`src/rtl/peak_interval_counter.sv`:
```
// Measures sample-tick intervals between accepted peaks and hands each one to the
// BPM stage over a valid/ready port, with refractory rejection and loss-of-sync timeout.
module peak_interval_counter #(
    parameter int unsigned WIDTH        = 6,
    parameter int unsigned FS           = 25,
    parameter int unsigned MIN_INTERVAL = 8,
    parameter int unsigned MAX_INTERVAL = 2**WIDTH - 1
) (
    input  logic             clk,
    input  logic             rst,
    input  logic             en,
    input  logic             sample_tick,
    input  logic             peak_det,
    output logic [WIDTH-1:0] interval_count,
    output logic             interval_valid,
    input  logic             interval_ready,
    output logic             overrun,
    input  logic             overrun_clr,
    output logic             timeout
);

    // A zero MIN_INTERVAL would allow a zero interval to be published.
    if (FS == 0 || MIN_INTERVAL == 0 || MIN_INTERVAL > MAX_INTERVAL ||
        MAX_INTERVAL > 2**WIDTH - 1) begin : g_bad_params
        $error("peak_interval_counter: inconsistent parameters");
    end

    localparam logic [WIDTH:0] MIN_N = (WIDTH+1)'(MIN_INTERVAL);
    localparam logic [WIDTH:0] MAX_N = (WIDTH+1)'(MAX_INTERVAL);

    typedef enum logic {
        IDLE,
        COUNT
    } state_t;

    state_t           r_state;
    state_t           w_state_nxt;
    logic [WIDTH-1:0] r_cnt;
    logic [WIDTH-1:0] w_cnt_nxt;
    logic [WIDTH:0]   w_nxt;
    logic             w_pub;
    logic             w_to;

    logic [WIDTH-1:0] r_count;
    logic             r_valid;
    logic             r_overrun;
    logic             r_timeout;

    // One extra bit so the tick past MAX_INTERVAL is visible as an overflow.
    assign w_nxt = {1'b0, r_cnt} + (WIDTH+1)'(sample_tick);

    always_comb begin
        w_state_nxt = r_state;
        w_cnt_nxt   = r_cnt;
        w_pub       = 1'b0;
        w_to        = 1'b0;
        if (!en) begin
            w_state_nxt = IDLE;
            w_cnt_nxt   = '0;
        end else begin
            case (r_state)
                IDLE: begin
                    if (peak_det) begin
                        w_state_nxt = COUNT;
                        w_cnt_nxt   = '0;
                    end
                end
                COUNT: begin
                    if (w_nxt > MAX_N) begin
                        w_to        = 1'b1;
                        w_cnt_nxt   = '0;
                        w_state_nxt = peak_det ? COUNT : IDLE;
                    end else if (peak_det && (w_nxt >= MIN_N)) begin
                        w_pub     = 1'b1;
                        w_cnt_nxt = '0;
                    end else begin
                        w_cnt_nxt = w_nxt[WIDTH-1:0];
                    end
                end
                default: begin
                    w_state_nxt = IDLE;
                    w_cnt_nxt   = '0;
                end
            endcase
        end
    end

    always_ff @(posedge clk) begin
        if (rst) begin
            r_state   <= IDLE;
            r_cnt     <= '0;
            r_count   <= '0;
            r_valid   <= 1'b0;
            r_overrun <= 1'b0;
            r_timeout <= 1'b0;
        end else begin
            r_state   <= w_state_nxt;
            r_cnt     <= w_cnt_nxt;
            r_timeout <= w_to;

            // A publish coinciding with a transfer reloads and keeps valid high.
            if (w_pub) begin
                r_count <= w_nxt[WIDTH-1:0];
                r_valid <= 1'b1;
            end else if (r_valid && interval_ready) begin
                r_valid <= 1'b0;
            end

            if (w_pub && r_valid && !interval_ready) begin
                r_overrun <= 1'b1;
            end else if (overrun_clr) begin
                r_overrun <= 1'b0;
            end
        end
    end

    assign interval_count = r_count;
    assign interval_valid = r_valid;
    assign overrun        = r_overrun;
    assign timeout        = r_timeout;

endmodule

```
`config.mk`:
```
export PLATFORM = ihp-sg13g2
export DESIGN_NAME = peak_interval_counter
export DESIGN_NICKNAME = d
export VERILOG_FILES = /design/src/rtl/peak_interval_counter.sv
export SDC_FILE = /design/constraint.sdc
export NUM_CORES = 1
export LEC_CHECK = 0
export BUFFER_PORTS_ARGS = -buffer_cell sg13g2_buf_1
export CAP_MARGIN = 20
export CORE_AREA = 20 20 83 86
export DETAILED_ROUTE_END_ITERATION = 16
export DIE_AREA = 0 0 103 106
export GPL_TIMING_DRIVEN = 0
export MAX_ROUTING_LAYER = Metal4
export PLACE_DENSITY_LB_ADDON = 0.3
export REMOVE_ABC_BUFFERS = 1
export SETUP_SLACK_MARGIN = 0.2
export SYNTH_ARGS = -nofsm -noshare
export SYNTH_HDL_FRONTEND = slang
export SYNTH_SLANG_ARGS = --single-unit
```
`constraint.sdc`:
```
create_clock -name clk -period 1.3 [get_ports clk]
set_input_delay 0.065 -clock clk [delete_from_list [all_inputs] [get_ports clk]]
set_output_delay 0.065 -clock clk [all_outputs]
set_load 0.005 [all_outputs]
```
==> metrics, run 1 <==
Leak=122.5 nW; worst slew pin tran=0.1824 ns; Final #Nets=133; Via density=5.403; DP HPWL=1.845 mm; Post-DP Area=1722 um^2; Slew HR=0.9273; Initial Utilization=0.4111; Metal3 Resource Use GR=0.05398; power density of the placed cells=485.5 nW/um^2; crit share post-route=0.8108; Setup-failing EPs final=0; Metal2 GRT Util=0.08874; clock share of power=0.206; VDD IR max=3.139 mV; Seq. cell area=785.6 um^2; Iter 0 DRT Violations=29; global router's overall resource usage=0.04832; Fin. Hold Viols=0; sequential share of power=0.762; P&R area growth vs syn=16.02%; number of max-cap violations=0; CTS clk-pin slew, worst paths=0.05 ns; ratio of cells with drive above 1 in the final layout=0.09677; Final Instance Area=1800 um^2; crit path capture=interval_count[2]; busiest grt layer=Metal2; sequential element share of the synthesized area=0.5053; Worst R2R Setup Slack=0.25 ns; outcome=complete, no violations; reg2reg end=interval_count[2]; launch point of the worst path=r_cnt[2]; Multi-input gate area=700.4 um^2; die area=10920 um^2; reg2reg start=r_cnt[2]; global routing Metal4 resource utilization=0; CP endpoint kind=flop; Sw Pwr=0.0001234 W; CP Data Required Time=1.37 ns; Antenna Cells=0; Final ANT Viol Nets=0; CTS Sinks=16; DR vias=670; first-pass GRT wire length=4.010 mm; Post-Syn Area=1551 um^2; Fmax=0.9487 GHz; DIE HEIGHT=106 um; Final Max Slew Viols=0; TNS Setup=0 ns; initial antenna violation count=0; Std-Cell Rows=16; Avg Inst Size Synth=17.63 um^2; CTS tree=done; Min-Delay Path Class=in -> reg; # H-tree levels=2; switch share=0.1412; Hold Buf Count CTS=0; Core Util, Final=0.4769; synthesized instance count=88; crit path launch type=flop; max-fanout violation count=0; n_taps=0; Worst Path Arrival=1.13 ns; number of port buffers=15; routability cong.=0.5876; Residual DRC=0; largest net degree at the start of global routing=9; CTS Buf Count=5; post-synth cell types=26; Yosys Warn Count=1; vias in the first global route=739; Gate power share=0.032; Ports=16; total wire length=2.438 mm; insertion delay to the later sink of the worst-skew pair=0.19 ns; Setup Skew=0.006164 ns; grt ovf=0; fillers=254; unrepaired setup endpoints after global routing=false; Pre-Repair DR Iteration Count=4; Worst Path Max Fanout=7; Min Clock Period, post-route=1.054 ns; Synth Register Bits=16; critical path class=reg -> reg; Worst R2R Path Depth=4; WHS=0.07196 ns; Root Driver=buf_2; Int Pwr=0.0007504 W; DR WL/cell=19.66 um; Max clock buf depth=2; Die X=103 um; core area=3774 um^2
final cells by class:
type | instances | area share
tie | 16 | 0.06452
clock buffer | 5 | 0.02520
timing repair buffer | 20 | 0.08165
sequential | 16 | 0.4365
inverter | 1 | 0.003024
multi-input combinational | 66 | 0.3891
routing by layer:
| layer | part of all wire | wire (um) |
|---|---|---|
| Metal5 | 0 | 0 |
| Metal4 | 0.0074 | 18 |
| Metal3 | 0.45 | 1085 |
| Metal2 | 0.55 | 1334 |
critical path, cell delays in order, from the launching register on:
cell and delay (ns):
dfrbpq_1 0.22, and4_2 0.25, nand4_1 0.18, nand2_2 0.11, mux2_1 0.17
registers in the layout, summed over array words and instances, names as in the netlist:
| register | count |
|---|---|
| interval_count | 6 |
| interval_valid | 1 |
| overrun | 1 |
| r_cnt | 6 |
| r_state | 1 |
| timeout | 1 |
how the worst min path moves through the flow:
stage / startpoint / cells past startpoint / slack [ns] / to
floorplan: rst / 1 / 0.12 / interval_valid
global placement: overrun_clr / 3 / 0.26 / overrun
detailed placement: overrun_clr / 3 / 0.26 / overrun
CTS: overrun_clr / 3 / 0.06 / overrun
global route: overrun_clr / 3 / 0.07 / overrun
finish: overrun_clr / 3 / 0.07 / overrun
what timing repair did:
item | in CTS | in global routing
setup buffers | 1 | 1
pin swaps | 1 | 1
endpoints found under the setup margin | 6 | 7
resized for setup | 1 | 4
cells in the mapped netlist:
master    number  area [um^2]
a21o_1         2        25.40
xor2_1         3        43.55
or3_2          1        14.52
and2_1         3        27.22
and4_1         1        14.52
inv_1          1        5.443
nand3b_1       1        12.70
mux2_1         3        54.43
buf_1          1        7.258
nor3_1         7        63.50
buf_8          2        47.17
a221oi_1       1        14.52
nand2_2        1        10.89
nand3_1        6        54.43
xnor2_1        4        58.06
o21ai_1        1        9.072
a21oi_1       10        90.72
nor2_1         6        43.55
tiehi          1        7.258
dfrbpq_1      16        783.8
and3_1         1        12.70
nand2b_1       6        54.43
nand4_1        3        32.66
buf_4          1        14.52
nor2b_1        3        27.22
nand2_1        3        21.77
cell usage in the layout, fill, tap and decap left out:
cell type	n
a221oi_1	1
nor3_2	1
o21ai_1	1
nand2b_1	6
and4_2	1
a21oi_2	1
nand3b_1	1
dfrbpq_1	15
nand2_1	3
and3_1	1
nand2_2	1
dfrbpq_2	1
nor2_1	6
buf_2	6
and2_1	3
nand3_1	6
tiehi	16
a21o_1	2
xnor2_1	4
xor2_1	3
nand4_1	3
a21oi_1	9
nor2b_1	3
or3_2	1
inv_1	1
mux2_1	3
buf_1	19
nor3_1	6
stage by stage:
stage | worst slack (ns) | power, W | cells
floorplan | 0.2488 | 0.0006891 | 99
global placement | 0.08347 | 0.0007006 | 114
detailed placement | 0.08383 | 0.0007027 | 117
CTS | 0.2127 | 0.0008817 | 123
global route | 0.1885 | 0.0009051 | 124
finish | 0.2459 | 0.0008739 | 124
power groups by stage:
stage | logic (W) | registers [W] | clock network (W)
final | 0.0000281 | 0.000666 | 0.000180
after CTS | 0.0000275 | 0.000665 | 0.000189
after detailed placement | 0.0000274 | 0.000675 | 0
after floorplan | 0.0000130 | 0.000676 | 0
after global placement | 0.0000239 | 0.000677 | 0
after global routing | 0.0000319 | 0.000664 | 0.000209
cell families after synthesis:
kind of cell    count (synthesis)  synth area share
simple gates                   42            0.2515
other cells                     1          0.004678
compound gates                 14           0.09006
xor+xnor                        7           0.06550
flops                          16            0.5053
buf+inv                         5           0.04795
mux                             3           0.03509
Note: power is estimated with default switching activity, not from simulation.
==> run 2, diff against run 1 <==
--- a/config.mk
+++ b/config.mk
@@ -5,6 +5,7 @@
 export SDC_FILE = /design/constraint.sdc
 export NUM_CORES = 1
 export LEC_CHECK = 0
+export ABC_AREA = 1
 export BUFFER_PORTS_ARGS = -buffer_cell sg13g2_buf_1
 export CAP_MARGIN = 20
 export CORE_AREA = 20 20 83 86
==> constraint.sdc (replaced) <==
create_clock -name clk -period 1.1 [get_ports clk]
set_input_delay 0.055 -clock clk [delete_from_list [all_inputs] [get_ports clk]]
set_output_delay 0.055 -clock clk [all_outputs]
set_load 0.005 [all_outputs]
==> run 2 against run 1 <==
Effect of this change: clock skew fell by 0.0028 ns; clock-buffer cell count did not move; routed wire length fell by 2.9%; setup slack got worse by 0.14 ns; synthesized cell count rose by 18%; total power rose by 17%; critical path type unchanged; critical endpoint is now r_cnt[5]; largest cell class unchanged; largest power group unchanged.
==> metrics, run 2 <==
outcome=complete, no violations; unrepaired setup endpoints after global routing=true; Fin. Hold Viols=0; main combinational cell family by area after synthesis=simple AND/OR/NAND/NOR gates; Antenna Cells=0; grt ovf=0; Min Clock Period, post-route=0.9957 ns; most frequent cells in the layout=24 x buf_1, 21 x nand2_1, 17 x nor2_1; launch point of the worst path=r_cnt[0]; Metal3 Resource Use GR=0.04707; commonest cells in the netlist=25 x nand2_1, 20 x nor2_1, 16 x dfrbpq_1; crit share post-route=0.9052; Inst Count DP=135; vias in the first global route=748; CP endpoint kind=flop; DR vias=713; DR WL/cell=15.58 um; CTS Buf Count=5; DIE HEIGHT=106 um; top_reg_cell synth=dfrbpq_1; n_taps=0; crit path launch type=flop; Synth Register Bits=16; routability cong.=0.5926; Final Max Slew Viols=0; global router's overall resource usage=0.04778; CTS tree=done; Slew HR=0.9042; final setup margin=0.1043 ns; compound-cell area share of the yosys netlist=0.05495; Leak=119.2 nW; Setup Skew=0.003412 ns; simple-gate portion of the synthesized area=0.3382; Metal2 GRT Util=0.09655; number of max-cap violations=0; WHS=0.05613 ns; number of port buffers=15; Avg Inst Size Synth=14.29 um^2; ratio of cells with drive above 1 in the final layout=0.2171; die area=10920 um^2; post-synthesis xor/xnor area fraction=0.02930; dominant cell type by area after synthesis=dfrbpq_1; Pre-Repair DR Iteration Count=4; CTS clk-pin slew, worst paths=0.05 ns; largest net degree at the start of global routing=9; Final ANT Viol Nets=0; count leader, synth=nand2_1; Worst Path Max Fanout=4; Post-Syn Area=1486 um^2; P&R area growth vs syn=31.50%; insertion delay to the later sink of the worst-skew pair=0.18 ns; Total Power=0.001025 W; Min-Delay Path Class=in -> reg; worst slew pin tran=0.2402 ns; power density of the placed cells=524.6 nW/um^2; busiest grt layer=Metal2; Yosys Warn Count=1; worst slack, placed=-0.1339 ns; critical hold path startpoint=en; Worst Path Arrival=1.05 ns; global routing Metal4 resource utilization=0; Final #Nets=161; Residual DRC=0; CTS Sinks=16; commonest non-fill, non-tap cell in the layout=buf_1; CP Cell Sequence=nand2_2, nor3_2, buf_2, nand2_2, inv_2, a21oi_2, nor2_1, nand2_1, a21oi_2; Via density=4.691; top-area cell type share of the netlist area=0.5275; Initial Utilization=0.3938; Iter 0 DRT Violations=37; CP Data Required Time=1.15 ns; post-synth cell types=17; initial antenna violation count=0; Root Driver=buf_2; first-pass GRT wire length=3.996 mm; Fmax=1.004 GHz; Ports=16; core area=3774 um^2; synthesized instance count=104; sequential element share of the synthesized area=0.5275; reg2reg start=r_cnt[0]; Setup-failing EPs final=0; multiplexer area fraction after synthesis=0; # H-tree levels=2; VDD IR max=1.846 mV; Max clock buf depth=2; fillers=229; max-fanout violation count=0; largest cells by area after synthesis=dfrbpq_1 53%, nand2_1 12%, nor2_1 9.8%; Hold Buf Count CTS=0; critical path class=reg -> reg; total wire length=2.368 mm; Finished Layout Cells=152; Die X=103 um; Core Util, Final=0.5178; CP max stage delay=0.19 ns; CP max stage cell=dfrbpq_2; Std-Cell Rows=16
[run 2: changes by cell type after synthesis, moves of 3 or more]
cell	previous run	this run
mux2_1	3	0
and2_1	3	0
nand2_1	3	25
nand2b_1	6	1
nor2_1	6	20
inv_1	1	11
[run 2: per-layer routing]
layer | wire [um] | vias to the layer above
Metal1 | - | 419
Metal2 | 1429 | 286
Metal4 | 39 | 0
Metal5 | 0 | -
Metal3 | 900 | 8
[run 2: path summary, 6_finish.rpt]
path,slack (ns),endpoint,cells past startpoint
worst min register to register,0.31,interval_count[2],2
worst max-delay path,0.10,r_cnt[5],9
worst min-delay path,0.06,timeout,3
worst max register to register,0.10,r_cnt[5],9
[run 2: metrics by stage]
stage	TNS (ns)	area, um^2
floorplan	0	1595
global placement	-0.05734	1704
detailed placement	-0.5810	1711
CTS	0	1889
global route	0	1954
finish	0	1954
[run 2: logic make-up (layout without fill, tap and decap cells)]
| logic type | Yosys count | after routing |
|---|---|---|
| other | 1 | 16 |
| AOI/OAI and AO/OA | 9 | 9 |
| DFF | 16 | 16 |
| buffers and inverters | 12 | 45 |
| and+or+nand+nor | 63 | 63 |
| xor gates and xnor gates | 3 | 3 |
[run 2: final cells by class]
class / instances / area (um^2) / area share
sequential: 16 / 791.1 / 0.4048
multi-input combinational: 75 / 691.3 / 0.3538
timing repair buffer: 28 / 239.5 / 0.1226
tie: 16 / 116.1 / 0.05942
inverter: 12 / 70.76 / 0.03621
clock buffer: 5 / 45.36 / 0.02321
[run 2: repair_timing]
action,CTS,global route
hold endpoints to repair,0,0
resized for setup,16,11
setup endpoints to repair,16,16
pin swaps,8,8
setup buffers,10,2
[run 2: critical path: cells and delay by family (launching register included)]
family,cells,cell delay [ns]
and+or+nand+nor,5,0.37
DFF,1,0.19
buffers and inverters,2,0.17
AOI/OAI and AO/OA,2,0.13
[run 2: where the power goes]
part	switching (W)	internal [W]
Sequential	0.000000918	0.000787
Combinational	0.0000225	0.00000998
Clock	0.000115	0.0000895
==> run 3, diff against run 2 <==
==> constraint.sdc (replaced) <==
create_clock -name clk -period 0.93 [get_ports clk]
set_input_delay 0.0465 -clock clk [delete_from_list [all_inputs] [get_ports clk]]
set_output_delay 0.0465 -clock clk [all_outputs]
set_load 0.005 [all_outputs]
==> run 3 against run 2 <==
Effect of this change: the flow now finishes with violations (negative setup slack); fmax is 0.59% higher; first-iteration DRC count decreased by 5.4%; via count rose by 0.14%; final cell count stayed put; clock power up 19%; non-clock buffer count is the same; setup slack got worse by 0.16 ns; clock skew is essentially flat; die area is the same; critical endpoint unchanged.
==> metrics, run 3 (synthesis gave the netlist of run 2 again) <==
Initial Utilization=0.3938; Residual DRC=0; Worst Path Max Fanout=4; Post-DP Area=1711 um^2; CTS Buf Count=5; vias in the first global route=748; P&R area growth vs syn=31.62%; Final ANT Viol Nets=0; cell family contributing the most delay on the critical path=simple AND/OR/NAND/NOR gates; total wire length=2.369 mm; CTS tree=done; outcome=complete, but fails checks; die area=10920 um^2; largest net degree at the start of global routing=9; DIE HEIGHT=106 um; initial antenna violation count=0; most frequent cells in the layout=24 x buf_1, 21 x nand2_1, 17 x nor2_1; Min Clock Period, post-route=0.9899 ns; Die X=103 um; CP Cell Sequence=nand2_2, nor3_2, buf_2, nand2_2, inv_2, a21oi_2, nor2_1, nand2_1, a21oi_2; sequential share of power=0.769; Total Power=0.001213 W; Worst Path Arrival=1.04 ns; Leak=119.2 nW; Fin. Hold Viols=0; Setup-failing EPs final=9; crit path launch type=flop; global router's overall resource usage=0.04778; CP max stage delay=0.19 ns; final setup margin=-0.05991 ns; number of max-cap violations=0; Int Pwr=0.001049 W; CP max stage cell=dfrbpq_2; Min-Delay Path Class=in -> reg; worst slew pin tran=0.2402 ns; critical path class=reg -> reg; n_taps=0; grt ovf=0; Slew HR=0.9042; Final #Nets=161; CP Data Required Time=0.98 ns; # H-tree levels=2; max-fanout violation count=0; commonest non-fill, non-tap cell in the layout=buf_1; Fmax=1.010 GHz; Final Instance Area=1956 um^2; Iter 0 DRT Violations=35; Gate power share=0.032; first-pass GRT wire length=3.996 mm; VDD IR max=2.183 mV; Max clock buf depth=2; CTS clk-pin slew, worst paths=0.05 ns; clock share of power=0.199; Via density=4.697; worst slack, placed=-0.3039 ns; Final Max Slew Viols=0; unrepaired setup endpoints after global routing=true; WP buf/inv=2; Pre-Repair DR Iteration Count=4; switch share=0.1349; routability cong.=0.5926; Std-Cell Rows=16; core area=3774 um^2; Sw Pwr=0.0001635 W; crit share post-route=1.064; Antenna Cells=0; Root Driver=buf_2; ratio of cells with drive above 1 in the final layout=0.2237; power density of the placed cells=619.9 nW/um^2; Ports=16; Core Util, Final=0.5183; CP endpoint kind=flop; Setup Skew=0.003412 ns; CTS Sinks=16; failing checks=negative setup slack; DR vias=714; Hold Buf Count CTS=0; number of port buffers=15; DR WL/cell=15.59 um; insertion delay to the later sink of the worst-skew pair=0.18 ns
-- run 3: repair_timing --
action / CTS / global route
setup endpoints to repair: 16 / 16
hold endpoints to repair: 0 / 0
resized for setup: 16 / 12
cloned: 0 / 0
pin swaps: 8 / 9
setup buffers: 10 / 2
-- run 3: worst paths after layout --
check,from,end,slack (ns),cells after the start
worst max-delay path,r_cnt[0],r_cnt[5],-0.06,9
worst min-delay path,en,timeout,0.05,3
worst max register to register,r_cnt[0],r_cnt[5],-0.06,9
worst min register to register,interval_count[2],interval_count[2],0.31,2
-- run 3: tightest hold or removal path, stage by stage --
cell	delay, ns
buf_1	0.06
nand2_1	0.05
nor3_1	0.04
-- run 3: metrics by stage --
step           cells  setup TNS [ns]  hold slack (ns)
2_1_floorplan    119         -0.2059          0.09922
3_3_place_gp     134          -1.715           0.2370
3_5_place_dp     135          -2.491           0.2362
4_1_cts          150         -0.4669          0.03873
5_1_grt          152          -1.329          0.05015
6_report         152         -0.2673          0.04754
-- run 3: power groups by stage --
stage                     clock network (W)  registers, W  logic (W)
after detailed placement                  0      0.000944  0.0000350
after floorplan                           0      0.000944  0.0000222
after CTS                          0.000253      0.000931  0.0000370
final                              0.000242      0.000932  0.0000385
after global placement                    0      0.000944  0.0000345
after global routing               0.000276      0.000930  0.0000443
-- run 3: layout make-up --
cell class,instances,area [um^2]
fill,228,1818
sequential,16,791.1
multi-input combinational,75,691.3
timing repair buffer,28,239.5
tie,16,116.1
inverter,12,72.58
clock buffer,5,45.36
-- run 3: routing by layer --
metal,wire length (um),track usage,vias up
Metal5,0,-,-
Metal2,1415,0.09655,285
Metal1,-,-,419
Metal4,54,0,0
Metal3,899,0.04707,10
